<file path="src/rtl/uart_xcvr_pkg.sv">
// uart_xcvr_pkg: shared parity modes, FSM encodings and sizing helper for uart_xcvr.
package uart_xcvr_pkg;

    localparam int PAR_NONE = 0;
    localparam int PAR_EVEN = 1;
    localparam int PAR_ODD  = 2;

    typedef enum logic [2:0] {
        TX_IDLE,
        TX_START,
        TX_DATA,
        TX_PARITY,
        TX_STOP
    } tx_state_t;

    typedef enum logic [2:0] {
        RX_IDLE,
        RX_START,
        RX_DATA,
        RX_PARITY,
        RX_STOP
    } rx_state_t;

    function automatic int clog2(input int v);
        int r = 0;
        while ((1 << r) < v) r++;
        return r;
    endfunction

endpackage

</file>
<file path="src/rtl/uart_xcvr_fifo.sv">
// uart_xcvr_fifo: synchronous FIFO with wrap-bit pointers; push while full is
// accepted only when a pop frees the head slot in the same cycle.
module uart_xcvr_fifo
    import uart_xcvr_pkg::*;
#(
    parameter int WIDTH = 8,
    parameter int DEPTH = 8
) (
    input  logic             clk,
    input  logic             rst_n,
    input  logic             wr_en,
    input  logic [WIDTH-1:0] wr_data,
    input  logic             rd_en,
    output logic [WIDTH-1:0] rd_data,
    output logic             full,
    output logic             empty
);

    localparam int AW = clog2(DEPTH);

    logic [WIDTH-1:0] mem [DEPTH];
    logic [AW:0]      wr_ptr, rd_ptr;
    logic             do_wr, do_rd;

    assign empty   = wr_ptr == rd_ptr;
    assign full    = (wr_ptr[AW] != rd_ptr[AW]) && (wr_ptr[AW-1:0] == rd_ptr[AW-1:0]);
    assign do_rd   = rd_en && !empty;
    assign do_wr   = wr_en && (!full || do_rd);
    assign rd_data = empty ? '0 : mem[rd_ptr[AW-1:0]];

    always_ff @(posedge clk or negedge rst_n) begin
        if (!rst_n) begin
            wr_ptr <= '0;
            rd_ptr <= '0;
        end else begin
            if (do_wr) wr_ptr <= wr_ptr + 1'b1;
            if (do_rd) rd_ptr <= rd_ptr + 1'b1;
        end
    end

    always_ff @(posedge clk) begin
        if (do_wr) mem[wr_ptr[AW-1:0]] <= wr_data;
    end

endmodule

</file>
<file path="src/rtl/uart_xcvr.sv">
// uart_xcvr: parametrised full-duplex UART, TX handshake and RX FIFO with sticky errors.
// Define UART_XCVR_LOOPBACK_EN to add the loopback port (internal TX line -> RX input).
module uart_xcvr
    import uart_xcvr_pkg::*;
#(
    parameter int CLK_DIV   = 868,
    parameter int DATA_BITS = 8,
    parameter int PARITY    = 0,
    parameter int STOP_BITS = 1,
    parameter int RX_DEPTH  = 8
) (
    input  logic                 clk,
    input  logic                 rst_n,
`ifdef UART_XCVR_LOOPBACK_EN
    input  logic                 loopback,
`endif
    input  logic [DATA_BITS-1:0] tx_data,
    input  logic                 tx_valid,
    output logic                 tx_ready,
    output logic                 tx_done,
    output logic [DATA_BITS-1:0] rx_data,
    output logic                 rx_valid,
    input  logic                 rx_ready,
    output logic                 rx_frame_err,
    output logic                 rx_par_err,
    output logic                 rx_overrun,
    input  logic                 err_clr,
    input  logic                 serial_in,
    output logic                 serial_out
);

    localparam int STOP_LEN = STOP_BITS * CLK_DIV;
    localparam int CW       = clog2(STOP_LEN + 1);
    localparam int BW       = clog2(DATA_BITS);

    localparam logic [CW-1:0] DIV_END  = CW'(CLK_DIV - 1);
    localparam logic [CW-1:0] HALF_END = CW'(CLK_DIV / 2 - 1);
    localparam logic [CW-1:0] STOP_END = CW'(STOP_LEN - 1);
    localparam logic [CW-1:0] DONE_AT  = CW'(STOP_LEN - 2);
    localparam logic [BW-1:0] BIT_END  = BW'(DATA_BITS - 1);
    localparam logic          ODD_BIT  = (PARITY == PAR_ODD);
    localparam logic          HAS_PAR  = (PARITY != PAR_NONE);

    tx_state_t            tx_state;
    logic [CW-1:0]        tx_cnt;
    logic [BW-1:0]        tx_bit;
    logic [DATA_BITS-1:0] tx_sh;
    logic                 tx_par, tx_line, tx_tick;

    rx_state_t            rx_state;
    logic [CW-1:0]        rx_cnt;
    logic [BW-1:0]        rx_bit;
    logic [DATA_BITS-1:0] rx_sh;
    logic                 rx_pbit, rx_src, sync1, rx_s, rx_prev, rx_tick;
    logic                 stop_smp, par_bad, push, pop, full, empty;

`ifdef UART_XCVR_LOOPBACK_EN
    assign rx_src     = loopback ? tx_line : serial_in;
    assign serial_out = loopback | tx_line;
`else
    assign rx_src     = serial_in;
    assign serial_out = tx_line;
`endif

    assign tx_tick = tx_cnt == DIV_END;

    always_ff @(posedge clk or negedge rst_n) begin
        if (!rst_n) begin
            tx_state <= TX_IDLE;
            tx_cnt   <= '0;
            tx_bit   <= '0;
            tx_sh    <= '0;
            tx_par   <= 1'b0;
            tx_line  <= 1'b1;
            tx_ready <= 1'b1;
            tx_done  <= 1'b0;
        end else begin
            tx_done <= 1'b0;
            tx_cnt  <= tx_cnt + 1'b1;
            case (tx_state)
                TX_IDLE: begin
                    tx_cnt <= '0;
                    if (tx_valid && tx_ready) begin
                        tx_state <= TX_START;
                        tx_sh    <= tx_data;
                        tx_par   <= ^tx_data ^ ODD_BIT;
                        tx_line  <= 1'b0;
                        tx_ready <= 1'b0;
                    end
                end
                TX_START: if (tx_tick) begin
                    tx_state <= TX_DATA;
                    tx_cnt   <= '0;
                    tx_bit   <= '0;
                    tx_line  <= tx_sh[0];
                end
                TX_DATA: if (tx_tick) begin
                    tx_cnt <= '0;
                    if (tx_bit == BIT_END) begin
                        tx_state <= HAS_PAR ? TX_PARITY : TX_STOP;
                        tx_line  <= HAS_PAR ? tx_par : 1'b1;
                    end else begin
                        tx_bit  <= tx_bit + 1'b1;
                        tx_sh   <= tx_sh >> 1;
                        tx_line <= tx_sh[1];
                    end
                end
                TX_PARITY: if (tx_tick) begin
                    tx_state <= TX_STOP;
                    tx_cnt   <= '0;
                    tx_line  <= 1'b1;
                end
                TX_STOP: begin
                    // registered pulse, so it is raised one cycle ahead to land on the last stop cycle
                    tx_done <= tx_cnt == DONE_AT;
                    if (tx_cnt == STOP_END) begin
                        tx_state <= TX_IDLE;
                        tx_ready <= 1'b1;
                    end
                end
                default: tx_state <= TX_IDLE;
            endcase
        end
    end

    always_ff @(posedge clk or negedge rst_n) begin
        if (!rst_n) begin
            sync1   <= 1'b1;
            rx_s    <= 1'b1;
            rx_prev <= 1'b1;
        end else begin
            sync1   <= rx_src;
            rx_s    <= sync1;
            rx_prev <= rx_s;
        end
    end

    assign rx_tick  = rx_cnt == DIV_END;
    assign stop_smp = (rx_state == RX_STOP) && rx_tick;
    assign par_bad  = HAS_PAR && ((^rx_sh ^ rx_pbit) != ODD_BIT);
    assign push     = stop_smp && rx_s;
    assign pop      = rx_valid && rx_ready;

    always_ff @(posedge clk or negedge rst_n) begin
        if (!rst_n) begin
            rx_state <= RX_IDLE;
            rx_cnt   <= '0;
            rx_bit   <= '0;
            rx_sh    <= '0;
            rx_pbit  <= 1'b0;
        end else begin
            rx_cnt <= rx_cnt + 1'b1;
            case (rx_state)
                RX_IDLE: begin
                    rx_cnt <= '0;
                    if (rx_prev && !rx_s) rx_state <= RX_START;
                end
                RX_START: if (rx_cnt == HALF_END) begin
                    rx_state <= rx_s ? RX_IDLE : RX_DATA;
                    rx_cnt   <= '0;
                    rx_bit   <= '0;
                end
                RX_DATA: if (rx_tick) begin
                    rx_cnt <= '0;
                    rx_sh  <= {rx_s, rx_sh[DATA_BITS-1:1]};
                    rx_bit <= rx_bit + 1'b1;
                    if (rx_bit == BIT_END) rx_state <= HAS_PAR ? RX_PARITY : RX_STOP;
                end
                RX_PARITY: if (rx_tick) begin
                    rx_state <= RX_STOP;
                    rx_cnt   <= '0;
                    rx_pbit  <= rx_s;
                end
                RX_STOP: if (rx_tick) rx_state <= RX_IDLE;
                default: rx_state <= RX_IDLE;
            endcase
        end
    end

    always_ff @(posedge clk or negedge rst_n) begin
        if (!rst_n) begin
            rx_frame_err <= 1'b0;
            rx_par_err   <= 1'b0;
            rx_overrun   <= 1'b0;
        end else begin
            rx_frame_err <= (stop_smp && !rx_s) || (rx_frame_err && !err_clr);
            rx_par_err   <= (push && par_bad) || (rx_par_err && !err_clr);
            rx_overrun   <= (push && full && !pop) || (rx_overrun && !err_clr);
        end
    end

    assign rx_valid = !empty;

    uart_xcvr_fifo #(
        .WIDTH(DATA_BITS),
        .DEPTH(RX_DEPTH)
    ) u_fifo (
        .clk     (clk),
        .rst_n   (rst_n),
        .wr_en   (push),
        .wr_data (rx_sh),
        .rd_en   (pop),
        .rd_data (rx_data),
        .full    (full),
        .empty   (empty)
    );

endmodule

</file>
<file path="config.mk">
export PLATFORM = asap7
export DESIGN_NAME = uart_xcvr
export DESIGN_NICKNAME = d
export VERILOG_FILES = /design/src/rtl/uart_xcvr_pkg.sv /design/src/rtl/uart_xcvr_fifo.sv /design/src/rtl/uart_xcvr.sv
export SDC_FILE = /design/constraint.sdc
export NUM_CORES = 1
export LEC_CHECK = 0
export BUFFER_PORTS_ARGS = -buffer_cell BUFx2_ASAP7_75t_R
export CAP_MARGIN = 15
export CORE_UTILIZATION = 65
export CORNER = BC
export CTS_BUF_LIST = BUFx2_ASAP7_75t_R
export DETAILED_ROUTE_END_ITERATION = 10
export GPL_ROUTABILITY_DRIVEN = 0
export PLACE_DENSITY = 0.95
export SLEW_MARGIN = 20
export SYNTH_ARGS = -nofsm -noshare
export SYNTH_HDL_FRONTEND = slang
export SYNTH_SLANG_ARGS = --single-unit
export TNS_END_PERCENT = 5
</file>
<file path="constraint.sdc">
# times in ps, capacitances in fF
create_clock -name clk -period 340 [get_ports clk]
set_input_delay 34 -clock clk [delete_from_list [all_inputs] [get_ports clk]]
set_output_delay 34 -clock clk [all_outputs]
set_load 5 [all_outputs]
</file>
---- Word level (Yosys, flattened, before mapping) ----
Memory sizes are Yosys's and may differ from the RTL's.
Index checks and enable logic that the tools add are counted.
operators by class
  $add $sub $neg .......................... 6
  equality and inequality tests ........... 30
  mux-type cells .......................... 41
  reductions and logical operators ........ 39
operators by type and width
  kind                                             number
  two-way mux 3 bit                                16
  two-way mux 8 bit                                4
  == test 10 bit (second input constant)           3
  two-way mux 10 bit                               3
  case mux 10 bit (3 select lines)                 1
  case mux 3 bit (5 select lines)                  2
  != test 2 bit (second input constant)            13
  adder 10 x 1 -> 10 bit (second input constant)   2
  case mux 10 bit (2 select lines)                 1
  case mux 8 bit (2 select lines)                  1
  logical AND 1 bit                                14
  == test 3 x 2 -> 1 bit (second input constant)   4
  == test 3 bit (second input constant)            4
  case mux 3 bit (2 select lines)                  2
  AND reduction 6 bit                              2
  == test 10 x 9 -> 1 bit (second input constant)  1
  adder 4 x 1 -> 4 bit (second input constant)     2
  two-way mux 1 bit                                8
  AND reduction 4 bit                              2
  nonzero test 2 bit                               4
  adder 3 x 1 -> 3 bit (second input constant)     2
  == test 3 x 1 -> 1 bit (second input constant)   2
  logical NOT 3 bit                                2
  AND reduction 3 bit                              2
  13 further kinds                                 19
word-level totals
  register bits after elaboration ......... 65
  RAM bits ................................ 64
  input port bits ......................... 14
  logic and storage cells ................. 136
  memories ................................ 1
memory list
  name        depth  width  rd ports  clocked after Yosys merged registers in  write ports  line                  source
  u_fifo.mem  8      8      1         0                                        1            uart_xcvr_fifo.sv:21  logic [WIDTH-1:0] mem [DEPTH];

---- Longest topological paths before layout ----
Gate-level depths: netlist (run 1).
  depth after elaboration ................. 8
  mapped depth ............................ 8

---- Cells and area by module ----
Synthesis (run 1) repeated with hierarchy kept, for this count alone.
second synthesis, totals
  cell total of the unflattened synthesis .. 746
  area, all modules ....................... 102.250 um2
modules (own cells, without submodules)
  module          instances  cells each  area an instance (um2)  seq. area each (um2)
  uart_xcvr_fifo  1          452         58.859                  21.695
  uart_xcvr       1          294         43.390                  21.608

---- Least setup slack after synthesis (run 1) ----
OpenSTA, ideal clock, no wires.
  kind .................................... register -> register
  start point ............................. register rx_cnt[0]
  end point ............................... memory u_fifo.mem[0][0]
  arrival ................................. 216.0 ps
  required time ........................... 325.7 ps
  setup slack ............................. 109.7 ps
  cell stages (with the launch flop) ...... 7
  buffers on the path ..................... 1
  period minus slack after synthesis ...... 230.3 ps
  cell sequence ........................... DFFASRHQNx1 OR3x1 OR5x1 OR5x1 BUFx6f OA21x2 AOI21x1
on the way
  cells in the longest elaborated chain, start to end .. 6
RTL lines
  what                                     line                  source
  start: declaration                       uart_xcvr.sv:51       logic [CW-1:0] rx_cnt;
  start signal: assignment                 uart_xcvr.sv:152      rx_cnt <= rx_cnt + 1'b1;
  == test 10 bit                           uart_xcvr.sv:138      assign rx_tick = rx_cnt == DIV_END;
  logical AND 1 bit                        uart_xcvr.sv:139      assign stop_smp = (rx_state == RX_STOP) && rx_tick;
  logical AND 1 bit                        uart_xcvr.sv:141      assign push = stop_smp && rx_s;
  logical AND 1 bit                        uart_xcvr_fifo.sv:28  assign do_wr = wr_en && (!full || do_rd);
  two-way mux 1 bit                        uart_xcvr_fifo.sv:42  if (do_wr) mem[wr_ptr[AW-1:0]] <= wr_data;
  two-way mux 1 bit (implied by the code)  uart_xcvr_fifo.sv:42
  end: declaration                         uart_xcvr_fifo.sv:21
Every way passes these cells.

---- Final worst setup path (run 1) ----
  start point ............................. register u_fifo.rd_ptr[0]
  end point ............................... output port rx_data[4]
on the way
  cells in the longest elaborated chain, start to end .. 2
  elaborated cells between the ends (all ways) .. 3
  classes of those cells .................. eq/ne (1); mux (1); memory (1)
RTL lines
  what                                                        line                  source
  start: declaration                                          uart_xcvr_fifo.sv:22  logic [AW:0] wr_ptr, rd_ptr;
  start signal: assignment                                    uart_xcvr_fifo.sv:37  if (do_rd) rd_ptr <= rd_ptr + 1'b1;
  memory (8 x 8 bit) / == test 4 bit (equally long branches)  n/a
  two-way mux 8 bit *                                         uart_xcvr_fifo.sv:29  assign rd_data = empty ? '0 : mem[rd_ptr[AW-1:0]];
  end: declaration                                            uart_xcvr.sv:21       output logic [DATA_BITS-1:0] rx_data,
Every way passes the cells marked *; elsewhere a longest branch is shown, timed or not.

==> results of run 1 <==
==> cell families (layout without fill, tap and decap cells) <==
group	Yosys count	after routing	synth area share, %
simple gates	274	274	25.7
compound gates	176	176	20.7
buf+inv	132	168	7.64
flops	129	129	43.2
xor+xnor	17	17	2.73
other cells	1	65	0.0436
==> power breakdown <==
group          switching [mW]  internal [mW]  leakage [nW]
logic                   0.268          0.248          46.5
clock network           0.225         0.0908          1.51
registers              0.0412          0.512          14.7
==> cell usage after synthesis, drive strengths merged <==
master	number
AND4	12
DFFHQN	64
AND2	82
XNOR2	9
AO22	3
XOR2	8
NOR3	6
BUF	43
AOI22	1
OA31	2
NAND3	1
INV	89
OA21	24
OR3	44
OA22	1
NOR2	13
AO32	6
AOI21	72
AO221	1
AO211	6
OA211	34
OR5	13
AND5	2
AO21	19
OR2	10
TIEHI	1
AND3	34
NAND2	50
OAI21	6
AO31	1
DFFASRHQN	65
OR4	7
==> registers in the layout, summed over array words and instances, names as in the netlist <==
signal,flops
tx_bit,3
rx_frame_err,1
tx_sh,8
rx_cnt,10
rx_state,3
tx_cnt,10
rx_bit,3
u_fifo.rd_ptr,4
u_fifo.wr_ptr,4
tx_state,3
u_fifo.mem,64
serial_out,1
rx_par_err,1
sync1,1
rx_prev,1
rx_overrun,1
rx_sh,8
tx_ready,1
rx_s,1
tx_done,1
==> area by class of cell <==
cell class                 instances  area [µm²]  share of cell area, %
clock buffer                      17        1.24                   1.15
timing repair buffer              47        3.66                   3.39
sequential                       129        43.3                   40.1
tap                               90        2.62                   2.43
tie                               65        2.84                   2.63
multi-input combinational        467        49.3                   45.7
clock inverter                    15        1.12                   1.04
inverter                          89        3.89                   3.60
==> final timing paths <==
| path | start | end | slack, ps | depth (start not counted) |
|---|---|---|---|---|
| min in group clk | serial_in | sync1 | 6 | 4 |
| worst min register to register | sync1 | rx_s | 32 | 1 |
| max in group asynchronous | rst_n | tx_cnt[2] | 258 | 3 |
| worst min-delay path | rst_n | tx_sh[7] | 3 | 2 |
| worst max-delay path | u_fifo.rd_ptr[0] | rx_data[4] | -11 | 5 |
| worst max register to register | u_fifo.rd_ptr[0] | u_fifo.rd_ptr[3] | 31 | 6 |
==> metal layers <==
| layer | vias up | track usage, % |
|---|---|---|
| M7 | - | 0 |
| M6 | 0 | 0 |
| M5 | 0 | 2.95 |
| M4 | 37 | 2.55 |
| M3 | 453 | 22.5 |
| M2 | 3706 | 23.3 |
| M1 | 2577 | - |
==> stage by stage <==
step	util [%]	worst slack [ps]	TNS (ps)
4_1_cts	71.9	23.7	0
6_report	71.9	-11.2	-82.6
3_3_place_gp	69.8	72.1	0
5_1_grt	71.9	12.8	0
2_1_floorplan	-	110	0
3_5_place_dp	69.8	66.3	0
==> critical path, cell delays in order, from the launching register on <==
cell and delay, ps:
DFFASRHQNx1 54, BUFx6f 25, XOR2x2 44, OR4x1 49, AND3x1 20, BUFx2 20
==> timing repair <==
action	4_1_cts	5_1_grt
endpoints found under the setup margin	0	0
endpoints found under the hold margin	15	0
hold buffers	11	0
==> impl_metrics.env, run 1 <==
export IMPL_ys_warn_count=1
export IMPL_critPathRequiredTime_ps=306
export IMPL_drt_iter0_markers=185
export IMPL_wl_m3_um=936
export IMPL_post_dp_cell_area_um2=105
export IMPL_cts_resized_gates=0
export IMPL_htreeDepth=4
export IMPL_p_total_mw=1.38
export IMPL_worst_slew_pin_slew_ps=169
export IMPL_violations="setup timing"
export IMPL_p_leak_nw=62.7
export IMPL_port_buffers=28
export IMPL_setup_viol=9
export IMPL_diodes=0
export IMPL_core_area_um2=150
export IMPL_fin_area_um2=108
export IMPL_drt_pass1_iter_count=4
export IMPL_dieArea_um2=208
export IMPL_power_density_nw_per_um2=12800
export IMPL_status="complete, but fails checks"
export IMPL_finalHoldViolCount=0
export IMPL_routedWlPerCell_um=1.90
export IMPL_postRouteAntennaNets=0
export IMPL_synth_area_top_cells="DFFASRHQNx1, DFFHQNx1, AOI21x1"
export IMPL_num_fill_cells=713
export IMPL_crit_type="flop to primary output"
export IMPL_synth_area_leader_cell="DFFASRHQNx1"
export IMPL_top_layer="M5"
export IMPL_numCtsBuffers=17
export IMPL_clk_pin_slew_ps=26
export IMPL_cp_arrival_ps=317
export IMPL_fp_dieW_um=14.4
export IMPL_clock_sinks=129
export IMPL_dp_cells=876
export IMPL_layout_common_cells="INVx1, AND2x2, AOI21x1, DFFASRHQNx1, TIEHIx1"
export IMPL_grt_pass1_wl_mm=2.89
export IMPL_die_height_um=14.4
export IMPL_syn_area_per_cell_um2=0.138
export IMPL_endpoint_kind="primary output"
export IMPL_synth_top_area_share_pct=24.6
export IMPL_slew_headroom_pct=47.2
export IMPL_grt_max_degree=67
export IMPL_nets=830
export IMPL_io_pins=29
export IMPL_drc_errors=0
export IMPL_rsz0062_at_grt="false"
export IMPL_syn_instance_count=729
export IMPL_wl_m2_um=613
export IMPL_period_minus_slack_ps=351
export IMPL_cts_setup_buffers=0
export IMPL_drv_slew=0
export IMPL_m4WireLength_um=164
export IMPL_layout_drive_gt1_share_pct=31.6
export IMPL_fin_ws_ps=-11.2
export IMPL_finalCritPeriodShare_pct=103
export IMPL_cts_tree="built"
export IMPL_cts_root_buf="BUFx2"
export IMPL_max_vdd_ir_drop_mv=4.59
export IMPL_syn2layout_area_growth_pct=7.64
export IMPL_wl_mm=1.75
export IMPL_hold_path_class="input pin to async pin"
export IMPL_hold_slack_ps=3.47
export IMPL_synth_distinct_cells=41
export IMPL_start_util_pct=66.8
export IMPL_fin_skew_ps=5.16
export IMPL_grt_total_usage_pct=10.5
export IMPL_ys_seq_area_share_pct=43.2
export IMPL_via_per_inst=7.37
export IMPL_cts_path_max_buffers=2
export IMPL_syn_cell_area_um2=100
export IMPL_cp_max_fo=66
export IMPL_overflow=0
export IMPL_grt_pass1_vias=6213
export IMPL_layout_commonest_cell="INVx1"
export IMPL_insertion_delay_ps=60
export IMPL_startpoint_type="flop"
export IMPL_fp_row_count=45
export IMPL_fmax_ghz=2.85
export IMPL_num_vias=6773
export IMPL_synth_seq_cells=129
export IMPL_final_cells=919
export IMPL_dp_hpwl_mm=1.26
export IMPL_cap_violations=0
Note: power is estimated with default switching activity, not from simulation.
==> inputs of run 2 (changes only) <==
Settings changed: CELL_PAD_IN_SITES_DETAIL_PLACEMENT set to 0, CELL_PAD_IN_SITES_GLOBAL_PLACEMENT set to 1, CORE_UTILIZATION 65 to 56.
==> run 2 against run 1 <==
Largest power group unchanged. Sequential power about the same. Clock-buffer cell count up 2. The flow now finishes without violations. Largest cell class unchanged. Global-route usage fell by 0.81 points. Utilization decreased by 11 points. Critical path depth is 1 higher.
==> impl_metrics.env, run 2 (synthesis gave the netlist of run 1 again) <==
export IMPL_crit_path_start="u_fifo.rd_ptr[1]"
export IMPL_fin_tns_setup_ps=0
export IMPL_grt_max_degree=67
export IMPL_p_total_mw=1.37
export IMPL_fmax_ghz=3.19
export IMPL_wl_m3_um=961
export IMPL_p_leak_nw=62.7
export IMPL_cap_violations=0
export IMPL_largest_register_ffs=64
export IMPL_drt_pass1_iter_count=4
export IMPL_endpoint_kind="primary output"
export IMPL_cts_setup_buffers=0
export IMPL_overflow=0
export IMPL_hold_path_class="input pin to async pin"
export IMPL_htreeDepth=4
export IMPL_cts_root_buf="BUFx2"
export IMPL_num_vias=6642
export IMPL_startpoint_type="flop"
export IMPL_clk_pin_slew_ps=25
export IMPL_cts_path_max_buffers=2
export IMPL_syn2layout_area_growth_pct=7.95
export IMPL_numCtsBuffers=17
export IMPL_holdBufCountCts=10
export IMPL_io_pins=29
export IMPL_drv_slew=0
export IMPL_die_height_um=15.4
export IMPL_fin_skew_ps=4.57
export IMPL_core_area_um2=176
export IMPL_start_util_pct=56.9
export IMPL_slew_headroom_pct=64.0
export IMPL_setup_viol=0
export IMPL_diodes=0
export IMPL_rsz0062_at_grt="false"
export IMPL_routedWlPerCell_um=1.95
export IMPL_fp_row_count=49
export IMPL_finalHoldViolCount=0
export IMPL_power_density_nw_per_um2=12700
export IMPL_worst_slew_pin_slew_ps=115
export IMPL_grt_total_usage_pct=9.73
export IMPL_dp_hpwl_mm=1.31
export IMPL_cp_arrival_ps=280
export IMPL_dp_cells=886
export IMPL_finalCritPeriodShare_pct=92.3
export IMPL_cts_tree="built"
export IMPL_layout_commonest_cell="INVx1"
export IMPL_grt_pass1_vias=6243
export IMPL_m4WireLength_um=141
export IMPL_final_cells=930
export IMPL_status="completed"
export IMPL_drt_iter0_markers=144
export IMPL_cts_resized_gates=0
export IMPL_wl_mm=1.81
export IMPL_nets=833
export IMPL_grt_pass1_wl_mm=2.94
export IMPL_rr_worst_depth=5
export IMPL_port_buffers=28
export IMPL_cp_max_fo=20
export IMPL_clock_sinks=129
export IMPL_layout_common_cells="INVx1, AND2x2, AOI21x1, DFFASRHQNx1, TIEHIx1"
export IMPL_critPathRequiredTime_ps=306
export IMPL_crit_type="flop to primary output"
export IMPL_num_fill_cells=919
export IMPL_insertion_delay_ps=58
export IMPL_r2r_start="u_fifo.wr_ptr[0]"
export IMPL_layout_drive_gt1_share_pct=31.9
export IMPL_max_vdd_ir_drop_mv=5.72
export IMPL_fp_dieW_um=15.4
export IMPL_dieArea_um2=237
export IMPL_wl_m2_um=686
export IMPL_via_per_inst=7.14
export IMPL_drc_errors=0
export IMPL_postRouteAntennaNets=0
export IMPL_period_minus_slack_ps=314
## run 2: routing by layer
metal / GRT usage, % / share of wire, % / vias up
M6: 0 / 0 / 0
M5: 2.12 / 1.4 / 0
M4: 2.21 / 7.8 / 32
M3: 20.8 / 53 / 355
M1: - / - / 2583
M7: 0 / 0 / -
M2: 22.1 / 38 / 3672
## run 2: report_power, final
part	switching [mW]	total (mW)	internal, mW	leakage [nW]
clock network	0.214	0.304	0.0901	1.36
registers	0.0405	0.552	0.512	14.7
logic	0.269	0.518	0.249	46.6
## run 2: path summary, 6_finish.rpt
path | to | slack, ps
max in group asynchronous | tx_cnt[3] | 251
worst max register to register | u_fifo.mem[2][4] | 56
worst max-delay path | rx_data[4] | 26
worst min register to register | rx_s | 32
min in group clk | sync1 | 8
worst min-delay path | rx_par_err | 6
## run 2: stage by stage
stage / utilization [%] / setup WS, ps / instance area, µm² / hold slack (ps)
floorplan: - / 110 / 103 / 8.21
global placement: 59.6 / 70.8 / 105 / 32.1
detailed placement: 59.6 / 64.5 / 105 / 31.9
CTS: 61.3 / 25.7 / 108 / 0.864
global route: 61.4 / 14.8 / 108 / 3.86
finish: 61.4 / 26.1 / 108 / 6.33
## run 2: worst max-delay path: stages, from the launching register on
cell	delay (ps)
DFFASRHQNx1	48
BUFx3	27
INVx1	41
OA211x2	45
OR3x1	21
AND3x1	14
BUFx2	20
## run 2: final cells by class
type / instances / area [µm²] / share of cell area (%)
multi-input combinational: 467 / 49.3 / 45.5
sequential: 129 / 43.3 / 40.0
inverter: 89 / 3.89 / 3.59
timing repair buffer: 50 / 3.85 / 3.55
tap: 98 / 2.86 / 2.64
tie: 65 / 2.84 / 2.62
clock buffer: 19 / 1.39 / 1.28
clock inverter: 13 / 0.860 / 0.794
==> inputs of run 3 (changes only) <==
Settings changed: ABC_AREA set to 1, CAP_MARGIN 15 to 20.
==> run 3 against run 2 <==
Global-route usage shrank 0.27 points. Worst hold slack better by 0.95 ps. Routed wire length grew 0.55%. Combinational power is 63% higher. Sequential power up 18%. Synthesized cell count increased by 7.7%. Sequential share of layout area is 1.9 points lower. First-iteration DRC count is 22% higher. Clock-buffer cell count increased by 1. Critical path type unchanged. Critical endpoint is now rx_data[2].
==> impl_metrics.env, run 3 <==
export IMPL_synth_distinct_cells=37
export IMPL_crit_family="flip-flops"
export IMPL_slew_headroom_pct=56.6
export IMPL_wl_m3_um=932
export IMPL_grt_pass1_vias=6129
export IMPL_port_buffers=28
export IMPL_multi_input_area_um2=52.5
export IMPL_dp_hpwl_mm=1.34
export IMPL_num_fill_cells=1027
export IMPL_io_pins=29
export IMPL_m4WireLength_um=165
export IMPL_fp_dieW_um=15.7
export IMPL_wl_m2_um=699
export IMPL_p_leak_nw=59.4
export IMPL_startpoint_type="flop"
export IMPL_layout_commonest_cell="INVx1"
export IMPL_overflow=0
export IMPL_via_per_inst=6.73
export IMPL_dp_cells=946
export IMPL_fin_area_um2=114
export IMPL_critPathBufInv=2
export IMPL_regArea_um2=43.3
export IMPL_grt_total_usage_pct=9.46
export IMPL_synth_area_top_cells="DFFASRHQNx1, DFFHQNx1, NAND2x1"
export IMPL_synth_most_common_cell="INVx1"
export IMPL_worst_slew_pin_slew_ps=139
export IMPL_post_dp_cell_area_um2=110
export IMPL_start_util_pct=56.9
export IMPL_final_core_util_pct=61.7
export IMPL_drt_iter0_markers=176
export IMPL_cp_max_fo=7
export IMPL_layout_drive_gt1_share_pct=18.0
export IMPL_async_flop_share_pct=50.4
export IMPL_num_vias=6719
export IMPL_period_minus_slack_ps=315
export IMPL_synth_area_leader_cell="DFFASRHQNx1"
export IMPL_ys_warn_count=1
export IMPL_fmax_ghz=3.18
export IMPL_cts_path_max_buffers=2
export IMPL_cts_root_buf="BUFx2"
export IMPL_nets=900
export IMPL_synth_seq_cells=129
export IMPL_layout_common_cells="INVx1, NAND2x1, BUFx2, OAI21x1"
export IMPL_postRouteAntennaNets=0
export IMPL_final_cells=999
export IMPL_syn_area_per_cell_um2=0.134
export IMPL_clock_sinks=129
export IMPL_grt_pass1_wl_mm=2.97
export IMPL_fin_ws_ps=25.4
export IMPL_critPathRequiredTime_ps=306
export IMPL_diodes=0
export IMPL_wl_mm=1.82
export IMPL_dieArea_um2=246
export IMPL_path_depth=7
export IMPL_setup_viol=0
export IMPL_rr_worst_depth=8
export IMPL_dpl_worst_slack_ps=63.2
export IMPL_finalHoldViolCount=0
export IMPL_core_area_um2=184
export IMPL_crit_type="flop to primary output"
export IMPL_cp_arrival_ps=281
export IMPL_p_total_mw=1.81
export IMPL_grt_max_degree=23
export IMPL_synth_top_area_share_pct=23.5
export IMPL_clk_pin_slew_ps=25
export IMPL_synth_common_cells="INVx1, NAND2x1, OAI21x1"
export IMPL_critPathMostFrequentCell="OA21x2"
export IMPL_fin_tns_setup_ps=0
export IMPL_numCtsBuffers=17
export IMPL_syn_instance_count=785
export IMPL_syn_cell_area_um2=105
export IMPL_cts_tree="built"
export IMPL_hold_path_class="input pin to flop"
export IMPL_status="completed"
export IMPL_die_height_um=15.7
export IMPL_max_stage_delay_ps=67
export IMPL_max_vdd_ir_drop_mv=4.18
export IMPL_fp_row_count=50
export IMPL_drc_errors=0
export IMPL_drv_slew=0
export IMPL_largest_register_ffs=64
export IMPL_routedWlPerCell_um=1.83
export IMPL_power_density_nw_per_um2=15900
export IMPL_hold_slack_ps=7.28
export IMPL_finalCritPeriodShare_pct=92.5
export IMPL_drt_pass1_iter_count=4
export IMPL_htreeDepth=4
export IMPL_syn2layout_area_growth_pct=8.43
export IMPL_slowest_stage="DFFASRHQNx1"
export IMPL_insertion_delay_ps=60
export IMPL_cap_violations=0
export IMPL_synth_ff_type="DFFASRHQNx1"
export IMPL_ys_seq_area_share_pct=41.2
export IMPL_cts_resized_gates=0
export IMPL_rsz0062_at_grt="false"
export IMPL_fin_skew_ps=5.58
export IMPL_endpoint_kind="primary output"
export IMPL_cp_cell_sequence="XNOR2x2 > NAND3x2 > NOR2x1 > INVx1 > OA21x2 > OA21x2 > BUFx2"
export IMPL_hold_depth=4
==> run 3: changes by cell type after synthesis, sizes merged, moves of 14 or more <==
cell   before  now
OAI21       6   66
INV        89  128
NAND3       1   40
AO21       19   62
OR4         7   21
OR3        44    2
NOR2       13   55
AOI21      72   14
NAND2      50  119
OA211      34    5
AND2       82   19
==> run 3: tightest hold or removal path: stages <==
cell	delay, ps
BUFx2	10
BUFx2	12
BUFx2	12
BUFx2	12
==> run 3: what timing repair did <==
action | in CTS | in global routing
setup buffers | 0 | 2
endpoints found under the setup margin | 0 | 2
endpoints found under the hold margin | 34 | 0
hold buffers | 19 | 0
==> run 3: per-layer routing <==
metal	share of wire, %	vias up	global-route usage [%]
M1	-	2683	-
M2	38	3698	22.3
M3	51	308	19.1
M4	9.0	30	2.81
M5	1.4	0	1.82
M6	0	0	0
M7	0	-	0
==> run 3: worst paths after layout <==
path | startpoint | to | slack, ps
min in group asynchronous | rst_n | tx_sh[6] | 7
setup reg to reg | tx_state[2] | tx_sh[4] | 57
max in group asynchronous | rst_n | tx_cnt[9] | 268
hold / removal | serial_in | sync1 | 7
setup / recovery | u_fifo.wr_ptr[2] | rx_data[2] | 25
hold reg to reg | sync1 | rx_s | 32
==> run 3: power breakdown <==
group / internal (mW) / switching [mW]
sequential: 0.575 / 0.0741
combinational: 0.351 / 0.491
clock: 0.0959 / 0.220
==> run 3: cells by family (layout without fill, tap and decap cells) <==
kind of cell / count (synthesis) / after routing / synth area share [%]
xor gates and xnor gates: 11 / 11 / 1.68
buffers and inverters: 167 / 217 / 8.69
AOI/OAI and AO/OA: 185 / 185 / 19.4
and+or+nand+nor: 292 / 292 / 29.0
DFF: 129 / 129 / 41.2
other: 1 / 65 / 0.0417
==> run 3: layout make-up <==
cell class | count | share of cell area, %
Multi-Input combinational cell | 488 | 46.1
Sequential cell | 129 | 38.0
Inverter | 128 | 4.94
Timing Repair Buffer | 57 | 3.78
Tap cell | 100 | 2.56
Tie cell | 65 | 2.50
Clock buffer | 20 | 1.28
Clock inverter | 12 | 0.768
